<file path="config.mk">
export PLATFORM = ihp-sg13g2
export DESIGN_NAME = ps2_rx_multi
export DESIGN_NICKNAME = d
export VERILOG_FILES = /design/src/rtl/ps2_pkg.sv /design/src/rtl/ps2_rx_channel.sv /design/src/rtl/ps2_rx_multi.sv
export SDC_FILE = /design/constraint.sdc
export NUM_CORES = 1
export LEC_CHECK = 0
export BUFFER_PORTS_ARGS = -buffer_cell sg13g2_buf_2
export CAP_MARGIN = 30
export CORE_ASPECT_RATIO = 1.1
export CORE_MARGIN = 20
export CORE_UTILIZATION = 31
export DETAILED_ROUTE_END_ITERATION = 6
export HOLD_SLACK_MARGIN = 0.06
export PLACE_DENSITY_LB_ADDON = 0.08
export SLEW_MARGIN = 20
export SYNTH_ARGS = -nofsm -noshare
export SYNTH_HDL_FRONTEND = slang
export SYNTH_SLANG_ARGS = --single-unit
export TNS_END_PERCENT = 50
</file>
<file path="constraint.sdc">
create_clock -name clk -period 1.82 [get_ports clk]
set_input_delay 0.273 -clock clk [delete_from_list [all_inputs] [get_ports clk]]
set_output_delay 0.273 -clock clk [all_outputs]
set_load 0.005 [all_outputs]
</file>
<file path="src/rtl/ps2_pkg.sv">
// ps2_pkg: shared PS/2 receiver types, frame constants and parity helper
package ps2_pkg;
  typedef enum logic [1:0] {IDLE, SHIFT, PARITY, STOP} ps2_state_t;
  localparam int FRAME_BITS = 11;
  function automatic logic odd_parity_ok(input logic [7:0] data, input logic p);
    return ^{data, p};
  endfunction
endpackage

</file>
<file path="src/rtl/ps2_rx_channel.sv">
// ps2_rx_channel: one PS/2 receive channel with sync, edge detect, FSM, timeout and inhibit
module ps2_rx_channel
  import ps2_pkg::*;
#(
  parameter int SYNC_STAGES    = 2,
  parameter int TIMEOUT_CYCLES = 32000
) (
  input  logic       clk,
  input  logic       rst,
  input  logic       ps2_clk,
  input  logic       ps2_data,
  input  logic       inhibit,
  output logic       clk_oe,
  output logic [7:0] data,
  output logic       valid,
  output logic       err
);
  localparam int TW = $clog2(TIMEOUT_CYCLES);
  localparam logic [TW-1:0] TMAX = TW'(TIMEOUT_CYCLES - 1);
  logic [SYNC_STAGES-1:0] clk_sync, data_sync;
  logic clk_prev, fall, sd, par, par_n, valid_n, err_n;
  ps2_state_t state, state_n;
  logic [2:0] bitcnt, bitcnt_n;
  logic [7:0] shreg, shreg_n, data_n;
  logic [TW-1:0] tcnt, tcnt_n;
  assign sd   = data_sync[SYNC_STAGES-1];
  assign fall = clk_prev & ~clk_sync[SYNC_STAGES-1];
  always_comb begin
    state_n  = state;
    bitcnt_n = bitcnt;
    shreg_n  = shreg;
    par_n    = par;
    data_n   = data;
    valid_n  = 1'b0;
    err_n    = 1'b0;
    tcnt_n   = (state == IDLE || fall) ? '0 : tcnt + 1'b1;
    if (inhibit) begin
      state_n  = IDLE;
      bitcnt_n = '0;
      tcnt_n   = '0;
    end else if (fall) begin
      case (state)
        IDLE: begin
          err_n    = sd;
          state_n  = sd ? IDLE : SHIFT;
          bitcnt_n = '0;
        end
        SHIFT: begin
          shreg_n  = {sd, shreg[7:1]};
          bitcnt_n = bitcnt + 1'b1;
          state_n  = (bitcnt == 3'(FRAME_BITS - 4)) ? PARITY : SHIFT;
        end
        PARITY: begin
          par_n   = sd;
          state_n = STOP;
        end
        default: begin
          state_n = IDLE;
          valid_n = odd_parity_ok(shreg, par) && sd;
          err_n   = !valid_n;
          data_n  = valid_n ? shreg : data;
        end
      endcase
    end else if (state != IDLE && tcnt == TMAX) begin
      // stalled mid-frame: drop the partial byte
      state_n = IDLE;
      err_n   = 1'b1;
      tcnt_n  = '0;
    end
  end
  always_ff @(posedge clk) begin
    if (rst) begin
      clk_sync  <= '0;
      data_sync <= '0;
      clk_prev  <= 1'b0;
      state     <= IDLE;
      bitcnt    <= '0;
      shreg     <= '0;
      par       <= 1'b0;
      tcnt      <= '0;
      data      <= '0;
      valid     <= 1'b0;
      err       <= 1'b0;
      clk_oe    <= 1'b0;
    end else begin
      clk_sync  <= {clk_sync[SYNC_STAGES-2:0], ps2_clk};
      data_sync <= {data_sync[SYNC_STAGES-2:0], ps2_data};
      clk_prev  <= clk_sync[SYNC_STAGES-1];
      state     <= state_n;
      bitcnt    <= bitcnt_n;
      shreg     <= shreg_n;
      par       <= par_n;
      tcnt      <= tcnt_n;
      data      <= data_n;
      valid     <= valid_n;
      err       <= err_n;
      clk_oe    <= inhibit;
    end
  end
endmodule

</file>
<file path="src/rtl/ps2_rx_multi.sv">
// ps2_rx_multi: N-channel PS/2 receiver with most-recent-byte arbitration and debug nibble mux
module ps2_rx_multi #(
  parameter int NUM_CH         = 2,
  parameter int SYNC_STAGES    = 2,
  parameter int TIMEOUT_CYCLES = 32000,
  parameter int DBG_W          = 4,
  localparam int CW            = (NUM_CH > 1) ? $clog2(NUM_CH) : 1
) (
  input  logic                  clk,
  input  logic                  rst,
  input  logic [NUM_CH-1:0]     ps2_clk,
  input  logic [NUM_CH-1:0]     ps2_data,
  input  logic [NUM_CH-1:0]     inhibit,
  output logic [NUM_CH-1:0]     ps2_clk_oe,
  output logic [NUM_CH*8-1:0]   rx_data,
  output logic [NUM_CH-1:0]     rx_valid,
  output logic [NUM_CH-1:0]     rx_err,
  output logic [7:0]            most_recent,
  output logic [CW-1:0]         most_recent_ch,
  input  logic [CW-1:0]         dbg_sel,
  input  logic                  dbg_hi,
  output logic [DBG_W-1:0]      dbg_out
);
  logic [7:0] rec_q;
  logic [CW-1:0] rec_ch_q;
  logic [3:0] nib;
  for (genvar i = 0; i < NUM_CH; i++) begin : g_ch
    ps2_rx_channel #(
      .SYNC_STAGES(SYNC_STAGES),
      .TIMEOUT_CYCLES(TIMEOUT_CYCLES)
    ) u_ch (
      .clk(clk),
      .rst(rst),
      .ps2_clk(ps2_clk[i]),
      .ps2_data(ps2_data[i]),
      .inhibit(inhibit[i]),
      .clk_oe(ps2_clk_oe[i]),
      .data(rx_data[8*i +: 8]),
      .valid(rx_valid[i]),
      .err(rx_err[i])
    );
  end
  // scan downwards so the lowest strobing channel wins
  always_comb begin
    most_recent    = rec_q;
    most_recent_ch = rec_ch_q;
    for (int i = NUM_CH - 1; i >= 0; i--)
      if (rx_valid[i]) begin
        most_recent    = rx_data[8*i +: 8];
        most_recent_ch = CW'(i);
      end
  end
  always_comb begin
    nib = '0;
    for (int i = 0; i < NUM_CH; i++)
      if (dbg_sel == CW'(i)) nib = dbg_hi ? rx_data[8*i+4 +: 4] : rx_data[8*i +: 4];
  end
  always_ff @(posedge clk) begin
    if (rst) begin
      rec_q    <= '0;
      rec_ch_q <= '0;
      dbg_out  <= '0;
    end else begin
      rec_q    <= most_recent;
      rec_ch_q <= most_recent_ch;
      dbg_out  <= DBG_W'(nib);
    end
  end
endmodule

</file>
==> flow_metrics.py, run 1 <==
metrics = {
    "power_and_ir_drop": {
        "p_clk_share_pct": 38.9,
        "combPwrFrac_pct": 1.7,
        "power.switching_uw": 746,
        "p_int_uw": 4440,
        "pwr_density_cell_mw_per_mm2": 465,
        "p_leak_uw": 1.18,
        "switching_share_pct": 14.4,
        "seq_power_share_pct": 59.4,
        "peakVddDrop_uv": 5260,
    },
    "sta": {
        "fmax_mhz": 651,
        "setup_viol": 0,
        "fin_worst_skew_ps": 3.09,
        "fin_ws_ps": 285,
        "timing.slew.headroom_pct": 85.6,
        "worst_pin_slew_ps": 361,
        "finalSetupTns_ps": 0,
        "rsz0062_at_grt": "no",
        "fin_crit_ps": 1540,
        "finalCritPeriodShare_pct": 84.4,
        "hold_viol": 0,
        "drv_fanout": 1,
        "maxSlewViolCount": 0,
    },
    "setup_path": {
        "worst_ep_arrival_time_ps": 1260,
        "start_kind": "register",
        "reg2reg_depth": 5,
        "cp.required_ps": 1550,
        "cp_max_fo": 7,
        "critPathCaptureType": "primary output",
        "path_class": "register to primary output",
    },
    "grt": {
        "grt_pass1_wl_mm": 24.8,
        "grt-ovfl-total": 0,
        "track_usage_pct": 4.85,
        "antenna_found_initial": 0,
        "grt_pass1_vias": 3824,
        "grt_max_degree": 17,
    },
    "clock_tree": {
        "clk_pin_slew_worst_paths_ps": 30,
        "post_cts_resized": 0,
        "postCtsSetupBuffers": 0,
        "clkLatencyLatePin_ps": 300,
        "htreeDepth": 4,
        "clockBufferDepth": 2,
        "hold_buffers": 0,
        "cts_tree": "built",
        "cts_root_buf": "buf_8",
        "numCtsBuffers": 17,
        "cts.sinks": 103,
    },
    "logic_synthesis": {
        "postSynthCellCount": 504,
        "ys_warn_count": 1,
        "seq_area_frac_synth_pct": 54.3,
        "ys_ff_latch": 103,
        "synthTopCellsByArea": "dfrbpq_1 (54%), mux2_1 (7.2%), nor2b_1 (7.2%), xnor2_1 (4.2%), nor2_1 (4.1%)",
        "avgSynthCellArea_um2": 18.4,
        "synth_largest_area_cell": "dfrbpq_1",
        "synthesis.area_mm2": 0.00929,
        "yosysUniqueCellTypes": 33,
        "synth_top_area_share_pct": 54.3,
    },
    "cells_and_area": {
        "syn2layout_area_growth_pct": 20.0,
        "drive_above_1_share_pct": 10.5,
        "nets": 672,
        "fin_area_mm2": 0.0111,
        "antennaDiodeCount": 0,
        "final_cell_mix": "dfrbpq_1 (103), tiehi (103), nor2b_1 (74)",
    },
    "placed_design": {
        "dpl_cell_area_mm2": 0.0104,
        "port_buffers": 44,
        "post-dp-hpwl_mm": 11.8,
        "post-place-ws_ps": 391,
        "place_congestion": 0.522,
    },
    "job": {
        "maxCapViolations": 0,
    },
    "drt": {
        "wl_per_cell_um": 23.2,
        "routed_wl_mm": 15.5,
        "viasPerCell": 5.26,
        "route.detailed.drc": 0,
        "drtAntennaViolNets": 0,
        "num_vias": 3521,
        "dr.pass1.iters": 4,
        "drt_iter0_drc": 107,
    },
    "floorplanning": {
        "coreArea_mm2": 0.0292,
        "dieArea_mm2": 0.0454,
        "die_w_um": 205,
        "nWellTaps": 0,
        "std_cell_rows": 47,
        "die_h_um": 222,
        "initial_utilization_pct": 31.8,
        "ioPinCount": 45,
    },
    "outcome": {
        "failed_checks": "fanout limit",
        "status": "complete, but fails checks",
    },
    "hold_path": {
        "holdPathStages": 2,
        "min_path_type": "input pin to register",
    },
}
==> worst max-delay path, stage by stage (launching register included) <==
cell      delay [ps]
dfrbpq_1         300
buf_1            220
mux2_1           200
mux2_1           150
buf_2             90
==> cell usage after synthesis (all sizes together) <==
cell type and instances:
nor4 6, mux4 4, a22oi 4, nand3 12, and3 4, and4 1
nor2b 74, o21ai 5, nand3b 2, buf 34, tiehi 1, a21oi 29
nand4 11, a221oi 3, inv 12, and2 2, or3 2, mux2 37
nand2 31, nand2b 16, nor2 54, dfrbpq 103, or2 4, a21o 3
nor3 8, xnor2 27, xor2 15
==> cells by family (layout without fill, tap and decap cells) <==
kind of cell,after synthesis,after routing,synth area share (%)
buffers and inverters,46,109,3.71
flip-flops,103,103,54.3
AND/OR/NAND/NOR,227,227,21.8
XOR/XNOR,42,42,6.56
other,1,103,0.0781
AO/OA/AOI/OAI,44,44,4.67
multiplexers,41,41,8.87
==> routing by layer <==
metal	vias to the layer above	track usage, %	wire [um]
Metal2	1520	11.9	8550
Metal5	-	0	0
Metal4	0	0	89
Metal1	1975	-	-
Metal3	26	7.93	6880
==> through the flow <==
step / instances / utilization, % / total power, uW / hold WS, ps
floorplan: 606 / - / 3170 / 246
global placement: 643 / 35.4 / 3200 / 248
detailed placement: 643 / 35.4 / 3200 / 252
CTS: 669 / 38.1 / 5240 / 95.7
global route: 669 / 38.1 / 5330 / 95.3
finish: 669 / 38.1 / 5180 / 122
==> final timing paths <==
kind | start | endpoint | slack, ps
worst min register to register | g_ch[0].u_ch.clk_sync[0] | g_ch[0].u_ch.clk_sync[1] | 260
worst max register to register | g_ch[0].u_ch.tcnt[0] | g_ch[0].u_ch.tcnt[14] | 410
worst min-delay path | ps2_data[1] | g_ch[1].u_ch.data_sync[0] | 120
worst max-delay path | g_ch[1].u_ch.valid | most_recent[2] | 280
==> final cells by class <==
cell class,count,area [um^2]
Clock buffer,17,749
Sequential cell,103,5050
Inverter,12,65.3
Clock inverter,9,49.0
Timing Repair Buffer,71,599
Tie cell,103,748
Multi-Input combinational cell,354,3890
Fill cell,1858,18100
==> registers in the layout (all words and copies together), names as in the netlist, 4 cells and up <==
name                 count
g_ch.u_ch.data_sync      4
g_ch.u_ch.data          16
g_ch.u_ch.bitcnt         6
rec_q                    8
g_ch.u_ch.shreg         16
g_ch.u_ch.state          4
dbg_out                  4
g_ch.u_ch.clk_sync       4
g_ch.u_ch.tcnt          30
==> power groups by stage <==
stage | combinational (uW) | clock, uW | sequential [uW]
2_1_floorplan | 65.3 | 0 | 3110
3_3_place_gp | 86.0 | 0 | 3110
4_1_cts | 86.2 | 2080 | 3080
5_1_grt | 99.9 | 2160 | 3080
3_5_place_dp | 86.1 | 0 | 3110
6_report | 88.1 | 2020 | 3080
No activity file was read; power rests on OpenSTA's default activity.
==> run 2, diff against run 1 <==
==> constraint.sdc (replaced) <==
create_clock -name clk -period 1.3 [get_ports clk]
set_input_delay 0.195 -clock clk [delete_from_list [all_inputs] [get_ports clk]]
set_output_delay 0.195 -clock clk [all_outputs]
set_load 0.005 [all_outputs]
==> run 2 against run 1 <==
  * Die area is the same
  * Non-clock buffer count grew 24
  * Critical path depth grew 4
  * Sequential share of layout area shrank 1.2 points
  * Critical path type is now input pin to register
  * Count of clock-buffer cells in the layout is the same
  * Largest cell class unchanged
  * Routed wire length shrank 0.79%
  * Global-route usage is essentially flat
  * Clock power grew 39%
  * The flow still finishes with violations (fanout limit)
  * Critical endpoint is now g_ch[0].u_ch.data[6]
  * Via count grew 1.5%
  * Sequential power grew 40%
==> flow_metrics.py, run 2 (synthesis gave the netlist of run 1 again) <==
metrics = {
    "outcome": {
        "status": "complete, but fails checks",
        "failed_checks": "fanout limit",
    },
    "job": {
        "maxCapViolations": 0,
    },
    "floorplanning": {
        "die_w_um": 205,
        "nWellTaps": 0,
        "std_cell_rows": 47,
        "initial_utilization_pct": 31.8,
        "die_h_um": 222,
        "ioPinCount": 45,
        "coreArea_mm2": 0.0292,
        "dieArea_mm2": 0.0454,
    },
    "power_and_ir_drop": {
        "fin_total_pwr_uw": 7270,
        "peakVddDrop_uv": 6940,
        "p_leak_uw": 1.16,
        "pwr_density_cell_mw_per_mm2": 634,
    },
    "placed_design": {
        "port_buffers": 44,
        "post-dp-hpwl_mm": 11.9,
        "place_congestion": 0.524,
        "post-place-ws_ps": 73.6,
        "dpl_cell_area_mm2": 0.0105,
    },
    "cells_and_area": {
        "num-fill-cells": 1830,
        "final_cell_mix": "tiehi (103), dfrbpq_1 (102), nor2b_1 (74)",
        "reg.largest.list": "g_ch.u_ch.tcnt (30), g_ch.u_ch.data (16), g_ch.u_ch.shreg (16)",
        "syn2layout_area_growth_pct": 23.4,
        "nets": 696,
        "antennaDiodeCount": 0,
        "largest_reg_flops": 30,
        "drive_above_1_share_pct": 12.0,
        "final_common_cell": "tiehi",
        "top_register": "g_ch.u_ch.tcnt",
        "fin_area_mm2": 0.0115,
    },
    "sta": {
        "setup_viol": 0,
        "maxSlewViolCount": 0,
        "worst_pin_slew_ps": 285,
        "hold_viol": 0,
        "fin_crit_ps": 1270,
        "timing.slew.headroom_pct": 88.6,
        "finalCritPeriodShare_pct": 97.5,
        "rsz0062_at_grt": "yes",
        "drv_fanout": 1,
        "fin_ws_ps": 32.0,
        "fin_worst_skew_ps": 3.55,
        "fmax_mhz": 789,
    },
    "clock_tree": {
        "clk_pin_slew_worst_paths_ps": 30,
        "clkLatencyLatePin_ps": 300,
        "htreeDepth": 4,
        "clockBufferDepth": 2,
        "cts.sinks": 103,
        "numCtsBuffers": 17,
        "cts_root_buf": "buf_8",
        "cts_tree": "built",
    },
    "drt": {
        "num_vias": 3574,
        "dr.pass1.iters": 4,
        "routed_wl_mm": 15.4,
        "viasPerCell": 5.16,
        "drt_iter0_drc": 117,
        "route.detailed.drc": 0,
        "drtAntennaViolNets": 0,
        "wl_per_cell_um": 22.2,
    },
    "setup_path": {
        "worst_ep_arrival_time_ps": 1450,
        "cp_max_fo": 8,
        "cp.required_ps": 1480,
        "start_kind": "input pin",
        "slowest_delay_ps": 360,
        "path_class": "input pin to register",
        "critPathBufInv": 3,
        "critPathCaptureType": "register",
        "worstPathCellList": "dlygate4sd3_1, buf_2, nand2b_1, nor2_1, and3_1, mux2_1, buf_2, mux2_1",
        "cp_slowest_cell": "dlygate4sd3_1",
        "critPathTopFamily": "buffers and inverters",
    },
    "grt": {
        "grt-ovfl-total": 0,
        "antenna_found_initial": 0,
        "grt_max_degree": 17,
        "track_usage_pct": 4.82,
        "grt_pass1_wl_mm": 24.6,
        "grt_pass1_vias": 3844,
    },
    "hold_path": {
        "min_path_type": "input pin to register",
    },
}
run 2: power by group:
| part | total (uW) | internal (uW) | switching, uW |
|---|---|---|---|
| Clock | 2810 | 1860 | 949 |
| Combinational | 144 | 57.8 | 85.6 |
| Sequential | 4310 | 4310 | 5.14 |
| Total | 7270 | 6230 | 1040 |
run 2: final timing paths:
kind         cells after the start  slack (ps)                  endpoint                     start
min                              2          70  g_ch[1].u_ch.clk_sync[0]                ps2_clk[1]
min reg2reg                      1         260  g_ch[0].u_ch.clk_sync[1]  g_ch[0].u_ch.clk_sync[0]
max reg2reg                      6          70      g_ch[0].u_ch.data[6]     g_ch[0].u_ch.shreg[5]
max                              8          30      g_ch[0].u_ch.data[6]                inhibit[0]
run 2: timing repair:
item	4_1_cts	5_1_grt
gates resized for setup	2	2
setup buffers	0	6
endpoints found under the hold margin	4	0
endpoints found under the setup margin	5	14
hold buffers	4	0
pin swaps	0	4
run 2: metrics by stage:
stage               cells  utilization, %  TNS [ps]  hold slack (ps)
global placement      657            36.0         0              249
global route          693            39.2     -7.95             62.8
CTS                   687            39.0         0             64.5
floorplan             606               -         0              246
finish                693            39.2         0             74.3
detailed placement    657            36.0         0              252
run 2: worst register-to-register path: cells and delay by family, from the launching register on:
family	cells	stage delay, ps
buf+inv	1	140
mux	2	360
flops	1	210
xor+xnor	3	390
run 2: cell type report:
type / instances / area (um^2) / area share, %
Inverter: 12 / 65.3 / 0.570
Clock inverter: 9 / 49.0 / 0.427
Timing Repair Buffer: 95 / 914 / 7.97
Sequential cell: 103 / 5050 / 44.0
Tie cell: 103 / 748 / 6.52
Multi-Input combinational cell: 354 / 3890 / 34.0
Clock buffer: 17 / 749 / 6.53
run 2: metal layers:
layer	GRT usage [%]	wire [um]	vias up
Metal3	7.78	6730	13
Metal1	-	-	2024
Metal2	12.0	8590	1537
Metal5	0	0	-
Metal4	0	88	0
==> run 3, diff against run 2 <==
--- a/config.mk
+++ b/config.mk
@@ -5,6 +5,7 @@
 export SDC_FILE = /design/constraint.sdc
 export NUM_CORES = 1
 export LEC_CHECK = 0
+export ABC_AREA = 1
 export BUFFER_PORTS_ARGS = -buffer_cell sg13g2_buf_2
 export CAP_MARGIN = 30
 export CORE_ASPECT_RATIO = 1.1
@@ -12,7 +13,7 @@
 export CORE_UTILIZATION = 31
 export DETAILED_ROUTE_END_ITERATION = 6
 export HOLD_SLACK_MARGIN = 0.06
-export PLACE_DENSITY_LB_ADDON = 0.08
+export PLACE_DENSITY = 0.48
 export SLEW_MARGIN = 20
 export SYNTH_ARGS = -nofsm -noshare
 export SYNTH_HDL_FRONTEND = slang
==> constraint.sdc (replaced) <==
create_clock -name clk -period 1.3 [get_ports clk]
set_input_delay 0.195 -clock clk [delete_from_list [all_inputs] [get_ports clk]]
set_output_delay 0.195 -clock clk [all_outputs]
set_load 0.01 [all_outputs]
==> run 3 against run 2 <==
  * The run still ends with fanout limit unresolved
  * Routed wire length decreased by 8.7%
  * First-iteration DRC count fell by 23%
  * Hold slack better by 40 ps
  * Clock skew is 18 ps higher
  * Die area decreased by 5.6%
  * Combinational power is 5% lower
  * Critical endpoint is now g_ch[0].u_ch.tcnt[14]
  * Largest power group unchanged
==> flow_metrics.py, run 3 <==
metrics = {
    "power_and_ir_drop": {
        "fin_total_pwr_uw": 7250,
        "p_leak_uw": 1.04,
        "pwr_density_cell_mw_per_mm2": 649,
        "power.switching_uw": 1020,
        "p_clk_share_pct": 38.5,
        "seq_power_share_pct": 59.6,
        "combPwrFrac_pct": 1.9,
        "switching_share_pct": 14.1,
        "p_int_uw": 6220,
        "peakVddDrop_uv": 24400,
    },
    "floorplanning": {
        "die_w_um": 199,
        "ioPinCount": 45,
        "std_cell_rows": 45,
        "dieArea_mm2": 0.0429,
        "coreArea_mm2": 0.0270,
        "initial_utilization_pct": 32.0,
        "die_h_um": 215,
        "nWellTaps": 0,
    },
    "sta": {
        "holdWs_ps": 114,
        "worst_pin_slew_ps": 213,
        "fmax_mhz": 804,
        "setup_viol": 0,
        "maxSlewViolCount": 0,
        "fin_crit_ps": 1240,
        "finalCritPeriodShare_pct": 95.7,
        "rsz0062_at_grt": "yes",
        "hold_viol": 0,
        "timing.slew.headroom_pct": 91.5,
        "fin_worst_skew_ps": 21.6,
        "drv_fanout": 1,
    },
    "logic_synthesis": {
        "ys_warn_count": 1,
        "synth_top_area_share_pct": 58.4,
        "synth_ff_type": "dfrbpq_1",
        "yosysUniqueCellTypes": 23,
        "avgSynthCellArea_um2": 16.1,
        "ys_ff_latch": 103,
        "synth_largest_area_cell": "dfrbpq_1",
        "synthesis.area_mm2": 0.00865,
        "seq_area_frac_synth_pct": 58.4,
        "postSynthCellCount": 538,
        "synthTopCellsByArea": "dfrbpq_1 (58%), nor2_1 (7.4%), a21oi_1 (5.4%), nor3_1 (4.9%), inv_1 (4.7%)",
        "synth_common_cells": "dfrbpq_1 (103), nor2_1 (88), inv_1 (75)",
        "synth_most_common_cell": "dfrbpq_1",
    },
    "drt": {
        "wl_per_cell_um": 18.6,
        "wl_metal2_mm": 7.49,
        "routed_wl_mm": 14.1,
        "viasPerCell": 5.09,
        "dr_wl_metal4_um": 183,
        "drt_iter0_drc": 90,
        "route.detailed.drc": 0,
        "num_vias": 3841,
        "wl_metal3_mm": 6.39,
        "dr.pass1.iters": 4,
        "drtAntennaViolNets": 0,
    },
    "grt": {
        "grt_pass1_wl_mm": 22.8,
        "grt_max_degree": 17,
        "antenna_found_initial": 0,
        "grt_pass1_vias": 3912,
        "track_usage_pct": 4.65,
        "grt-ovfl-total": 0,
    },
    "placed_design": {
        "place_congestion": 0.474,
        "port_buffers": 44,
        "post-dp-hpwl_mm": 10.8,
    },
    "clock_tree": {
        "cts.sinks": 103,
        "cts_root_buf": "buf_8",
        "clk_pin_slew_worst_paths_ps": 30,
        "htreeDepth": 4,
        "clkLatencyLatePin_ps": 310,
        "cts_tree": "built",
        "numCtsBuffers": 17,
        "clockBufferDepth": 2,
    },
    "setup_path": {
        "worst_ep_arrival_time_ps": 1420,
        "slowest_delay_ps": 190,
        "r2r-start": "g_ch[0].u_ch.tcnt[1]",
        "crit_start": "g_ch[0].u_ch.tcnt[1]",
        "path_class": "register to register",
        "start_kind": "register",
        "crit_top_cell": "nor3_2",
        "cp.required_ps": 1480,
        "worstPathCellList": "nand2_2, nor3_2, nand3_1, nor3_2, nand4_1, nor3_2, nand2_2, nand2b_2, nor2b_2",
        "critPathTopFamily": "simple AND/OR/NAND/NOR gates",
        "critPathBufInv": 0,
        "critPathCaptureType": "register",
        "cp_max_fo": 4,
        "cp_slowest_cell": "dfrbpq_1",
    },
    "cells_and_area": {
        "final_common_cell": "tiehi",
        "nets": 758,
        "syn2layout_area_growth_pct": 29.0,
        "reg.largest.list": "g_ch.u_ch.tcnt (30), g_ch.u_ch.data (16), g_ch.u_ch.shreg (16)",
        "final_cell_mix": "tiehi (103), dfrbpq_1 (98), inv_1 (81)",
        "antennaDiodeCount": 0,
        "num-fill-cells": 1711,
        "drive_above_1_share_pct": 15.8,
        "largest_reg_flops": 30,
        "top_register": "g_ch.u_ch.tcnt",
    },
    "outcome": {
        "status": "complete, but fails checks",
        "failed_checks": "fanout limit",
    },
    "job": {
        "maxCapViolations": 0,
    },
    "hold_path": {
        "worstHoldStart": "rst",
        "min_path_type": "input pin to register",
    },
}
run 3: power groups by stage:
stage / Clock (uW) / Combinational, uW / Sequential [uW]
after detailed placement: 0 / 122 / 4360
after global routing: 3010 / 159 / 4320
after global placement: 0 / 121 / 4360
final: 2790 / 137 / 4320
after CTS: 2880 / 133 / 4320
after floorplan: 0 / 83.3 / 4360
run 3: final cells by class:
cell class / count / area [um^2] / share of cell area [%]
flip-flops and latches: 103 / 5050 / 45.3
inverters: 75 / 417 / 3.74
tie cells: 103 / 748 / 6.70
clock inverters: 9 / 49.0 / 0.439
clock buffers: 17 / 749 / 6.72
multi-input cells: 333 / 3120 / 28.0
repair buffers: 115 / 1020 / 9.11
run 3: timing repair:
item,CTS,global route
endpoints found under the hold margin,6,0
hold buffers,6,0
resized for setup,2,45
pin swaps,0,14
setup buffers,0,7
endpoints found under the setup margin,10,45
run 3: cell families after synthesis:
group                     Yosys count  share of synthesized area (%)
buffers and inverters             101                           6.90
AOI/OAI and AO/OA                  94                           10.2
DFF                               103                           58.4
other                               1                         0.0839
xor gates and xnor gates           19                           3.19
and+or+nand+nor                   220                           21.3
run 3: worst reg2reg max path, stage by stage, from the launching register on:
cell and delay [ps]:
dfrbpq_1 190, nand2_2 70, nor3_2 80, nand3_1 120
nor3_2 110, nand4_1 150, nor3_2 190, nand2_2 90
nand2b_2 40, nor2b_2 90
run 3: metrics by stage:
| stage | setup TNS, ps | util, % | area [um^2] | setup slack, ps | std cells |
|---|---|---|---|---|---|
| after floorplan | 0 | - | 9390 | 22.5 | 640 |
| after global placement | -284 | 37.1 | 10000 | -40.8 | 716 |
| after detailed placement | -259 | 37.1 | 10000 | -40.9 | 716 |
| after CTS | -16.7 | 40.4 | 10900 | -10.4 | 748 |
| after global routing | -296 | 41.3 | 11200 | -70.6 | 755 |
| final | 0 | 41.3 | 11200 | 56.0 | 755 |
run 3: per-layer routing:
metal / share of wire (%) / global-route usage (%) / up-vias
Metal5: 0 / 0 / -
Metal4: 1.3 / 0 / 0
Metal3: 45 / 7.68 / 32
Metal2: 53 / 11.3 / 1675
Metal1: - / - / 2134
run 3: final timing paths:
check	to	slack [ps]	cells past startpoint
hold / removal	g_ch[1].u_ch.clk_oe	110	2
hold reg to reg	g_ch[0].u_ch.clk_sync[1]	260	1
setup reg to reg	g_ch[0].u_ch.tcnt[14]	60	9
setup / recovery	g_ch[0].u_ch.tcnt[14]	60	9
